==> src/rtl/md4_pkg.sv <==
// MD4 constants, step tables, boolean functions and controller states.
package md4_pkg;

    localparam logic [31:0] IV_A = 32'h67452301;
    localparam logic [31:0] IV_B = 32'hefcdab89;
    localparam logic [31:0] IV_C = 32'h98badcfe;
    localparam logic [31:0] IV_D = 32'h10325476;

    localparam logic [31:0] K_R2 = 32'h5a827999;
    localparam logic [31:0] K_R3 = 32'h6ed9eba1;

    localparam logic [3:0] R2_IDX [16] = '{4'd0, 4'd4, 4'd8, 4'd12, 4'd1, 4'd5, 4'd9, 4'd13,
                                            4'd2, 4'd6, 4'd10, 4'd14, 4'd3, 4'd7, 4'd11, 4'd15};
    localparam logic [3:0] R3_IDX [16] = '{4'd0, 4'd8, 4'd4, 4'd12, 4'd2, 4'd10, 4'd6, 4'd14,
                                            4'd1, 4'd9, 4'd5, 4'd13, 4'd3, 4'd11, 4'd7, 4'd15};

    localparam logic [4:0] S_R1 [4] = '{5'd3, 5'd7, 5'd11, 5'd19};
    localparam logic [4:0] S_R2 [4] = '{5'd3, 5'd5, 5'd9, 5'd13};
    localparam logic [4:0] S_R3 [4] = '{5'd3, 5'd9, 5'd11, 5'd15};

    typedef enum logic [2:0] {
        ST_IDLE,
        ST_LOAD,
        ST_ROUND,
        ST_UPDATE,
        ST_OUTPUT,
        ST_DONE
    } state_t;

    function automatic logic [31:0] md4_f(input logic [31:0] x, input logic [31:0] y,
                                          input logic [31:0] z);
        md4_f = (x & y) | (~x & z);
    endfunction

    function automatic logic [31:0] md4_g(input logic [31:0] x, input logic [31:0] y,
                                          input logic [31:0] z);
        md4_g = (x & y) | (x & z) | (y & z);
    endfunction

    function automatic logic [31:0] md4_h(input logic [31:0] x, input logic [31:0] y,
                                          input logic [31:0] z);
        md4_h = x ^ y ^ z;
    endfunction

    // Message word used by step 0..47.
    function automatic logic [3:0] msg_index(input logic [5:0] step);
        case (step[5:4])
            2'd0:    msg_index = step[3:0];
            2'd1:    msg_index = R2_IDX[step[3:0]];
            default: msg_index = R3_IDX[step[3:0]];
        endcase
    endfunction

    // Left-rotate amount for step 0..47.
    function automatic logic [4:0] shift_amt(input logic [5:0] step);
        case (step[5:4])
            2'd0:    shift_amt = S_R1[step[1:0]];
            2'd1:    shift_amt = S_R2[step[1:0]];
            default: shift_amt = S_R3[step[1:0]];
        endcase
    endfunction

    function automatic logic [31:0] rotl32(input logic [31:0] v, input logic [4:0] s);
        logic [63:0] t;
        t = {v, v} << s;
        rotl32 = t[63:32];
    endfunction

endpackage

==> src/rtl/md4_step.sv <==
// One MD4 step: new word = (a + fn(b,c,d) + x + k) <<< s.
module md4_step
    import md4_pkg::*;
(
    input  logic [31:0] a_in,
    input  logic [31:0] b_in,
    input  logic [31:0] c_in,
    input  logic [31:0] d_in,
    input  logic [31:0] x_in,
    input  logic [5:0]  step_in,
    output logic [31:0] a_out
);

    logic [31:0] f_val;
    logic [31:0] k_val;
    logic [31:0] sum;

    // Round-dependent function and constant, then add and rotate.
    always_comb begin
        f_val = '0;
        k_val = '0;
        case (step_in[5:4])
            2'd0: begin
                f_val = md4_f(b_in, c_in, d_in);
                k_val = '0;
            end
            2'd1: begin
                f_val = md4_g(b_in, c_in, d_in);
                k_val = K_R2;
            end
            default: begin
                f_val = md4_h(b_in, c_in, d_in);
                k_val = K_R3;
            end
        endcase
        sum   = a_in + f_val + x_in + k_val;
        a_out = rotl32(sum, shift_amt(step_in));
    end

endmodule

==> src/rtl/md4.sv <==
// Streaming MD4 core: FIFO in, internal padding, 16-byte digest FIFO out.
module md4
    import md4_pkg::*;
(
    input  logic        CLK,
    input  logic        RESET,
    input  logic        START_IN,
    output logic        BUSY_OUT,
    output logic        DONE_OUT,
    input  logic [63:0] INPUT_SIZE_IN,
    input  logic [7:0]  INPUT_BYTE,
    input  logic        INPUT_EMPTY,
    output logic        INPUT_READ,
    output logic [7:0]  OUTPUT_BYTE,
    input  logic        OUTPUT_FULL,
    output logic        OUTPUT_WRITE
);

    state_t      state_q, state_d;
    logic [63:0] size_q, size_d;
    logic [63:0] last_blk_q, last_blk_d;
    logic [63:0] blk_q, blk_d;
    logic [63:0] msg_cnt_q, msg_cnt_d;
    logic [5:0]  pos_q, pos_d;
    logic        pad_q, pad_d;
    logic [5:0]  step_q, step_d;
    logic [3:0]  out_idx_q, out_idx_d;
    logic [31:0] ha_q, hb_q, hc_q, hd_q, ha_d, hb_d, hc_d, hd_d;
    logic [31:0] wa_q, wb_q, wc_q, wd_q, wa_d, wb_d, wc_d, wd_d;

    logic [7:0]  block_q [64];
    logic        buf_we;
    logic [7:0]  buf_wdata;
    logic        load_adv;
    logic [63:0] len_bits;
    logic [3:0]  x_idx;
    logic [31:0] x_word;
    logic [31:0] step_out;
    logic [31:0] digest_word;

    assign len_bits = size_q << 3;
    assign x_idx    = msg_index(step_q);
    assign x_word   = {block_q[{x_idx, 2'd3}], block_q[{x_idx, 2'd2}],
                       block_q[{x_idx, 2'd1}], block_q[{x_idx, 2'd0}]};

    md4_step u_step (
        .a_in    (wa_q),
        .b_in    (wb_q),
        .c_in    (wc_q),
        .d_in    (wd_q),
        .x_in    (x_word),
        .step_in (step_q),
        .a_out   (step_out)
    );

    // Block buffer write port; contents are don't-care until filled.
    always_ff @(posedge CLK) begin
        if (buf_we) begin
            block_q[pos_q] <= buf_wdata;
        end
    end

    // State and datapath registers.
    always_ff @(posedge CLK or posedge RESET) begin
        if (RESET) begin
            state_q    <= ST_IDLE;
            size_q     <= '0;
            last_blk_q <= '0;
            blk_q      <= '0;
            msg_cnt_q  <= '0;
            pos_q      <= '0;
            pad_q      <= 1'b0;
            step_q     <= '0;
            out_idx_q  <= '0;
            ha_q       <= IV_A;
            hb_q       <= IV_B;
            hc_q       <= IV_C;
            hd_q       <= IV_D;
            wa_q       <= '0;
            wb_q       <= '0;
            wc_q       <= '0;
            wd_q       <= '0;
        end else begin
            state_q    <= state_d;
            size_q     <= size_d;
            last_blk_q <= last_blk_d;
            blk_q      <= blk_d;
            msg_cnt_q  <= msg_cnt_d;
            pos_q      <= pos_d;
            pad_q      <= pad_d;
            step_q     <= step_d;
            out_idx_q  <= out_idx_d;
            ha_q       <= ha_d;
            hb_q       <= hb_d;
            hc_q       <= hc_d;
            hd_q       <= hd_d;
            wa_q       <= wa_d;
            wb_q       <= wb_d;
            wc_q       <= wc_d;
            wd_q       <= wd_d;
        end
    end

    // Next-state, buffer fill, round sequencing and I/O handshakes.
    always_comb begin
        state_d     = state_q;
        size_d      = size_q;
        last_blk_d  = last_blk_q;
        blk_d       = blk_q;
        msg_cnt_d   = msg_cnt_q;
        pos_d       = pos_q;
        pad_d       = pad_q;
        step_d      = step_q;
        out_idx_d   = out_idx_q;
        ha_d        = ha_q;
        hb_d        = hb_q;
        hc_d        = hc_q;
        hd_d        = hd_q;
        wa_d        = wa_q;
        wb_d        = wb_q;
        wc_d        = wc_q;
        wd_d        = wd_q;
        buf_we      = 1'b0;
        buf_wdata   = '0;
        load_adv    = 1'b0;
        digest_word = '0;
        INPUT_READ   = 1'b0;
        OUTPUT_WRITE = 1'b0;
        OUTPUT_BYTE  = '0;
        BUSY_OUT     = 1'b0;
        DONE_OUT     = 1'b0;
        case (state_q)
            ST_IDLE: begin
                if (START_IN) begin
                    size_d = INPUT_SIZE_IN;
                    // Index of the block holding the length field.
                    last_blk_d = (INPUT_SIZE_IN + 64'd8) >> 6;
                    blk_d      = '0;
                    msg_cnt_d  = '0;
                    pos_d      = '0;
                    pad_d      = 1'b0;
                    ha_d       = IV_A;
                    hb_d       = IV_B;
                    hc_d       = IV_C;
                    hd_d       = IV_D;
                    state_d    = ST_LOAD;
                end
            end
            ST_LOAD: begin
                BUSY_OUT = 1'b1;
                // Sizing of last_blk guarantees message and 0x80 end before 56 in the last block.
                if (blk_q == last_blk_q && pos_q >= 6'd56) begin
                    buf_wdata = len_bits[{pos_q[2:0], 3'b000} +: 8];
                    load_adv  = 1'b1;
                end else if (msg_cnt_q != size_q) begin
                    if (INPUT_EMPTY) begin
                        INPUT_READ = 1'b1;
                        buf_wdata  = INPUT_BYTE;
                        msg_cnt_d  = msg_cnt_q + 64'd1;
                        load_adv   = 1'b1;
                    end
                end else if (!pad_q) begin
                    buf_wdata = 8'h80;
                    pad_d     = 1'b1;
                    load_adv  = 1'b1;
                end else begin
                    load_adv = 1'b1;
                end
                if (load_adv) begin
                    buf_we = 1'b1;
                    pos_d  = pos_q + 6'd1;
                    if (pos_q == 6'd63) begin
                        state_d = ST_ROUND;
                        step_d  = '0;
                        wa_d    = ha_q;
                        wb_d    = hb_q;
                        wc_d    = hc_q;
                        wd_d    = hd_q;
                    end
                end
            end
            ST_ROUND: begin
                BUSY_OUT = 1'b1;
                // Rotating the working registers each step replaces the abcd/dabc/cdab/bcda operand order.
                wa_d   = wd_q;
                wb_d   = step_out;
                wc_d   = wb_q;
                wd_d   = wc_q;
                step_d = step_q + 6'd1;
                if (step_q == 6'd47) begin
                    state_d = ST_UPDATE;
                end
            end
            ST_UPDATE: begin
                BUSY_OUT = 1'b1;
                ha_d  = ha_q + wa_q;
                hb_d  = hb_q + wb_q;
                hc_d  = hc_q + wc_q;
                hd_d  = hd_q + wd_q;
                blk_d = blk_q + 64'd1;
                if (blk_q == last_blk_q) begin
                    state_d   = ST_OUTPUT;
                    out_idx_d = '0;
                end else begin
                    state_d = ST_LOAD;
                end
            end
            ST_OUTPUT: begin
                BUSY_OUT = 1'b1;
                case (out_idx_q[3:2])
                    2'd0:    digest_word = ha_q;
                    2'd1:    digest_word = hb_q;
                    2'd2:    digest_word = hc_q;
                    default: digest_word = hd_q;
                endcase
                if (OUTPUT_FULL) begin
                    OUTPUT_WRITE = 1'b1;
                    OUTPUT_BYTE  = digest_word[{out_idx_q[1:0], 3'b000} +: 8];
                    out_idx_d    = out_idx_q + 4'd1;
                    if (out_idx_q == 4'd15) begin
                        state_d = ST_DONE;
                    end
                end
            end
            ST_DONE: begin
                DONE_OUT = 1'b1;
                if (!START_IN) begin
                    state_d = ST_IDLE;
                end
            end
            default: state_d = ST_IDLE;
        endcase
    end

endmodule

==> config.mk <==
export PLATFORM = ihp-sg13g2
export DESIGN_NAME = md4
export DESIGN_NICKNAME = d
export VERILOG_FILES = /design/src/rtl/md4_pkg.sv /design/src/rtl/md4_step.sv /design/src/rtl/md4.sv
export SDC_FILE = /design/constraint.sdc
export NUM_CORES = 2
export LEC_CHECK = 0
export BUFFER_PORTS_ARGS = -buffer_cell sg13g2_buf_2
export CORE_MARGIN = 35
export CORE_UTILIZATION = 55
export CTS_BUF_LIST = sg13g2_buf_4 sg13g2_buf_8
export DETAILED_ROUTE_END_ITERATION = 10
export PLACE_DENSITY_LB_ADDON = 0.15
export SLEW_MARGIN = 20
export SYNTH_ARGS = -nofsm -noshare
export SYNTH_HDL_FRONTEND = slang
export SYNTH_SLANG_ARGS = --single-unit
export TNS_END_PERCENT = 100
==> constraint.sdc <==
create_clock -name CLK -period 18.81 [get_ports CLK]
set_input_delay 1.881 -clock CLK [delete_from_list [all_inputs] [get_ports CLK]]
set_output_delay 1.881 -clock CLK [all_outputs]
set_load 0.05 [all_outputs]
# Word level (Yosys, flattened, before mapping)
# Memory sizes are Yosys's and may differ from the RTL's.
# Cells that the tools add are included.
[word_totals]
ff_bits = 526
mem_bits_rw = 512
romBits = 128
mem_count = 3
[op_classes]
bitwise = 12
addsub = 13
n_mux = 89
n_eq_ne = 25
reduce_logical = 17
order_cmp = 3
n_shift = 3
[memory_table]
columns = ["name", "depth", "word_bits", "read_ports", "rd_clocked_by_memory_dff", "wr", "line_no", "source"]
rows = [
  ["block_q", 64, 8, 4, 0, 1, "md4.sv:31", "logic [7:0] block_q [64];"],
  ["(no name shown)", 16, 4, 1, 0, 0, "md4_pkg.sv:50", "default: msg_index = R3_IDX[step[3:0]];"],
  ["(no name shown)", 16, 4, 1, 0, 0, "md4_pkg.sv:49", "2'd1: msg_index = R2_IDX[step[3:0]];"],
]
[ops]
columns = ["cell", "count"]
rows = [
  ["case mux 32 bit (2 select lines)", 9],
  ["2-to-1 mux 32 bit", 13],
  ["2-to-1 mux 64 bit", 4],
  ["case mux 64 bit (2 select lines)", 2],
  ["adder 32 bit", 6],
  ["adder 64 x 1 -> 64 bit (second input constant)", 2],
  ["AND 32 bit", 4],
  ["bitwise OR 32 bit", 3],
  ["case mux 32 bit (3 select lines)", 1],
  ["adder 64 x 4 -> 64 bit (second input constant)", 1],
  ["== test 64 x 58 -> 1 bit", 1],
  ["!= test 64 bit", 1],
  ["indexed part select 64 x 7 -> 8 bit", 1],
  ["<< shifter 64 x 5 -> 64 bit", 1],
  ["XOR 32 bit", 2],
  ["case mux 31 bit (2 select lines)", 1],
  ["2-to-1 mux 8 bit", 7],
  ["adder 32 x 31 -> 32 bit", 1],
  ["NOT 32 bit", 1],
  ["indexed part select 32 x 6 -> 8 bit", 1],
  ["binary-select mux 5 bit (select 2 bit)", 3],
  ["2-to-1 mux 5 bit", 6],
  ["2-to-1 mux 3 bit", 8],
  ["2-to-1 mux 4 bit", 6],
  ["other kinds (32)", 77],
]

# Logic depth before layout (Yosys ltp)
# An unclocked memory read counts as a cell.
[logic_depth]
depth_word = 10
mapped_depth = 34
ltp_nobuf = 20

# Modules after synthesis
# A second synthesis with hierarchy kept.
[unflattened]
cells_unflattened = 8310
area_unflattened_um2 = 124517.4
[by_module_without_submodules]
columns = ["module", "cells_each", "instances", "area_per_inst_um2", "seq_area_each_um2"]
rows = [
  ["md4", 6365, 1, 104806.1, 50850.4],
  ["md4_step", 1945, 1, 19711.3, 0.0],
]

# Least setup slack after synthesis
# Ideal clock, no wire load.
[synth_path]
path_type = "input to register"
startpoint = "input port INPUT_SIZE_IN[6]"
endpoint = "register last_blk_q[57]"
arrival_ps = 5664
n_path_buf = 11
setup_slack_ps = 13019
stages = 31
path_cell_list = "and4_1 -> buf_8 -> nand4_1 -> buf_4 -> nor4_2 -> nand4_1 -> nor3_2 -> and3_2 -> buf_8 -> and4_1 -> buf_8 -> and4_2 -> and2_2 -> buf_8 -> and4_1 -> buf_8 -> and3_2 -> buf_8 -> and3_2 -> buf_8 -> and3_2 -> buf_8 -> and4_1 -> buf_8 -> and4_1 -> buf_8 -> nand3_1 -> nor2_2 -> nand4_1 -> xor2_1 -> o21ai_1"
[synth_via]
elab_chain_len = 1
[synth_lines]
columns = ["element", "line_no", "source"]
rows = [
  ["from (decl)", "md4.sv:10", "input logic [63:0] INPUT_SIZE_IN,"],
  ["adder 64 x 4 -> 64 bit", "md4.sv:137", "last_blk_d = (INPUT_SIZE_IN + 64'd8) >> 6;"],
  ["to (signal assigned)", "md4.sv:86", "last_blk_q <= last_blk_d;"],
  ["to (decl)", "md4.sv:21", "logic [63:0] last_blk_q, last_blk_d;"],
]
# Every way passes these cells.
# A chain may end at the register's enable or synchronous reset.

# Final worst setup path
[layout_path]
startpoint = "register step_q[4]"
endpoint = "register wb_q[10]"
[layout_via]
elab_chain_len = 7
word_cells_on_any_way = 12
cone_classes = "add/sub (3); eq/ne (1); shift (1); mux (5); reduce/logical (1); memory (1)"
[layout_lines]
columns = ["element", "line_no", "source"]
rows = [
  ["from (decl)", "md4.sv:26", "logic [5:0] step_q, step_d;"],
  ["from (signal assigned)", "md4.sv:91", "step_q <= step_d;"],
  ["== test 2 x 1 -> 1 bit or zero test 2 bit (tied branches)", "md4_pkg.sv:47, md4_pkg.sv:56, md4_step.sv:22", ""],
  ["case mux 32 bit (2 select lines) or case mux 4 bit (2 select lines) (tied branches)", "md4_step.sv:22, md4_pkg.sv:47", ""],
  ["adder 32 bit or memory read (64 x 8 bit) (tied branches)", "n/a", ""],
  ["adder 32 bit", "md4_step.sv:36", "sum = a_in + f_val + x_in + k_val;"],
  ["adder 32 x 31 -> 32 bit", "md4_step.sv:36", ""],
  ["<< shifter 64 x 5 -> 64 bit (*)", "md4_pkg.sv:65", "t = {v, v} << s;"],
  ["case mux 32 bit (2 select lines) (*)", "md4.sv:132", "case (state_q)"],
  ["to (signal assigned)", "md4.sv:98", "wb_q <= wb_d;"],
  ["to (decl)", "md4.sv:29", "logic [31:0] wa_q, wb_q, wc_q, wd_q, wa_d, wb_d, wc_d, wd_d;"],
]
# Every way passes the cells marked *; elsewhere a longest branch is shown, timed or not.

==> results.yml <==
critical_path:
  rrSetupSlack_ns: 12.22
  worstPathMaxFanout: 8
  cpPeakStageDelay_ns: 0.69
  crit_required_ns: 19.12
  timing.rr.start: "step_q[4]$_DFFE_PP0P_"
  ff2ff_path_depth: 27
  crit_family: "buffers and inverters"
  timing.rr.end: "wb_q[10]$_DFFE_PP0P_"
  path_common_cell: "buf_1"
  crit_buf_inv: 8
  end_kind: "register"
  worst_setup_path_start_kind: "register"
  path_class: "reg2reg"
  slowest_stage: "nor4_1"
  arrival_ns: 6.90
drt:
  drtAntennaViolNets: 0
  detail_route.wl_per_cell_um: 31.8
  dr_total_vias: 56129
  wirelength_mm: 266
  drt_iter0_drc: 3312
  via_per_inst: 6.71
  drc: 0
  drtPass1Iterations: 5
clock_network:
  clkSlewWorstSetupHoldPaths_ns: 0.04
  cts_buffers: 180
  ctsLongestPathBuffers: 4
  htree_levels: 5
  clock_sinks: 1038
  root_buffer: "buf_8"
  cts_resized: 0
  insertion_delay_ns: 0.47
  cts_tree: "done"
  holdBufCountCts: 0
  cts_setup_buffers: 0
synthesis:
  syn_area_um2: 121000
  ys.warnings.count: 1
  ys_seq_area_frac: 0.421
  synth_area_leader_cell: "dfrbpq_1"
  synth_top_area_share: 0.421
  synthDistinctLibCells: 40
  synth_seq_cells: 1038
  synthTopCellsByArea: "dfrbpq_1 (42%), o21ai_1 (8.5%), nand2_1 (6.0%)"
  avgSynthCellArea_um2: 15.2
  synthFlopType: "dfrbpq_1"
  synth_cells: 7927
final_layout:
  antenna_cells: 0
  final_common_cell: "o21ai_1"
  finalNetCount: 8431
  final_cell_mix: "o21ai_1 (1,130), dfrbpq_1 (1,038), nand2_1 (1,006), buf_1 (713), nor2_1 (615)"
  drive_above_1_share: 0.0342
  area_growth_pct: 4.56
timing:
  drv_fanout: 1
  setup_slack_ns: 12.22
  drv_slew: 0
  worstMarginPinSlew_ns: 0.945
  fin_crit_sh: 0.350
  setup_violations: 0
  setup_tns_ns: 0
  slew_headroom: 0.623
  finalCriticalPeriod_ns: 6.59
  max_freq_mhz: 152
  hold_viol_final: 0
  rsz0062_at_grt: "false"
  skew_ns: 0.0231
global_route:
  grt_max_degree: 17
  grtUsageTotal: 0.115
  grt_pass1_wl_mm: 396
  grt_pass1_vias: 53877
  antenna_found_initial: 0
  grt_overflow: 0
floorplan:
  fp.dieArea_um2: 290000
  pin_count: 89
  tap_cells: 0
  die-width_um: 539
  rows: 123
  initial_core_util: 0.555
  fp.dieH_um: 539
  core_region_area_um2: 218000
place:
  hpwl_mm: 214
  gp_congestion: 0.517
  place_ws_ns: 12.33
  io_buffers: 88
min_path:
  hold_path.class: "reg2reg"
  min_from: "block_q[31][5]$_DFFE_PP_"
  min_to: "block_q[31][5]$_DFFE_PP_"
  holdPathStages: 2
power_and_ir_drop:
  p_per_area_nw_per_um2: 62.8
  p_leak_nw: 6330
  max-vdd-ir-drop_v: 0.00316
status:
  violations: "max-fanout violations"
  status: "finished, violations left"
flow_run:
  max-cap-violations: 0
final cells by class:
type	count	area [µm²]
Fill cell	11706	91500
Multi-Input combinational cell	5530	59900
Sequential cell	1038	50900
Timing Repair Buffer	801	5970
Clock buffer	183	4320
Tie cell	512	3720
Inverter	291	1590
Clock inverter	5	39.9
per-stage QoR:
| stage | area [µm²] | cells | power, mW | hold WS (ns) | util |
|---|---|---|---|---|---|
| CTS | 126000 | 8360 | 7.87 | 0.284 | 0.580 |
| detailed placement | 122000 | 8172 | 6.58 | 0.275 | 0.560 |
| global route | 126000 | 8360 | 8.29 | 0.293 | 0.580 |
| floorplan | 125000 | 8438 | 5.98 | 0.262 | - |
| finish | 126000 | 8360 | 7.93 | 0.280 | 0.580 |
| global placement | 122000 | 8172 | 6.51 | 0.270 | 0.560 |
synthesized netlist by cell type, types with 35 or more instances:
master    count
a21o_1      110
a21oi_1     533
a221oi_1     80
a22oi_1     123
and2_1      128
and3_1       43
buf_1       917
buf_2        95
dfrbpq_1   1038
inv_1       290
mux2_1      275
mux4_1      179
nand2_1    1006
nand2b_1     91
nand3_1     157
nand4_1      79
nor2_1      615
nor2b_1      86
nor3_1      130
nor4_1       35
o21ai_1    1130
or2_1        56
or3_1        56
xnor2_1     332
xor2_1      201
power by group:
| part | internal (mW) | switching, mW |
|---|---|---|
| clock | 0.720 | 0.592 |
| combinational | 1.21 | 1.72 |
| sequential | 3.46 | 0.221 |
flip-flops by register name, indices dropped and copies added, names as in the netlist:
register    flops
hb_q           32
hd_q           32
msg_cnt_q      64
ha_q           32
step_q          6
last_blk_q     58
state_q         3
wd_q           32
wb_q           32
block_q       512
hc_q           32
pos_q           6
size_q         64
pad_q           1
wc_q           32
wa_q           32
out_idx_q       4
blk_q          64
cell families (layout without fill, tap and decap cells):
kind of cell	after synthesis	in the layout	share of synthesized area
muxes	455	455	0.0979
other	1	512	0.0000601
xor gates and xnor gates	533	533	0.0640
AOI/OAI and AO/OA	1977	1977	0.157
DFF	1038	1038	0.421
buffers and inverters	1358	1280	0.0838
and+or+nand+nor	2565	2565	0.176
worst max path at each step:
stage | startpoint | end | slack (ns) | cells past startpoint
2_1_floorplan | RESET | blk_q[0]$_DFFE_PP0P_ | 7.89 | 1
3_5_place_dp | step_q[4]$_DFFE_PP0P_ | wb_q[10]$_DFFE_PP0P_ | 12.33 | 27
5_1_grt | step_q[4]$_DFFE_PP0P_ | wb_q[10]$_DFFE_PP0P_ | 11.76 | 26
4_1_cts | step_q[4]$_DFFE_PP0P_ | wb_q[10]$_DFFE_PP0P_ | 12.29 | 27
3_3_place_gp | step_q[4]$_DFFE_PP0P_ | wb_q[10]$_DFFE_PP0P_ | 12.48 | 27
6_report | step_q[4]$_DFFE_PP0P_ | wb_q[10]$_DFFE_PP0P_ | 12.22 | 27
per-layer routing:
| layer | track usage | up-vias | wire length [µm] | share of wire |
|---|---|---|---|---|
| Metal1 | - | 28041 | - | - |
| Metal2 | 0.268 | 26343 | 130000 | 0.49 |
| Metal3 | 0.193 | 1708 | 123000 | 0.46 |
| Metal4 | 0.00460 | 37 | 13400 | 0.050 |
| Metal5 | 0 | - | 231 | 0.00087 |
worst reg2reg max path, stage delays in order, from the launching register on:
cell	delay [ns]
dfrbpq_1	0.25
mux2_1	0.17
mux2_1	0.12
buf_1	0.30
buf_1	0.38
buf_1	0.39
buf_1	0.32
buf_1	0.37
buf_1	0.39
buf_1	0.38
buf_1	0.33
mux4_1	0.32
mux2_1	0.15
mux2_1	0.16
a21oi_1	0.09
nor2_1	0.08
xnor2_1	0.17
xnor2_1	0.30
nor2_1	0.14
a21o_1	0.15
nand2_1	0.04
nand2_1	0.09
a21oi_2	0.13
a21oi_1	0.06
nor4_1	0.69
o21ai_1	0.15
a21o_1	0.17
a221oi_1	0.14
Note: power is estimated with default switching activity, not from simulation.
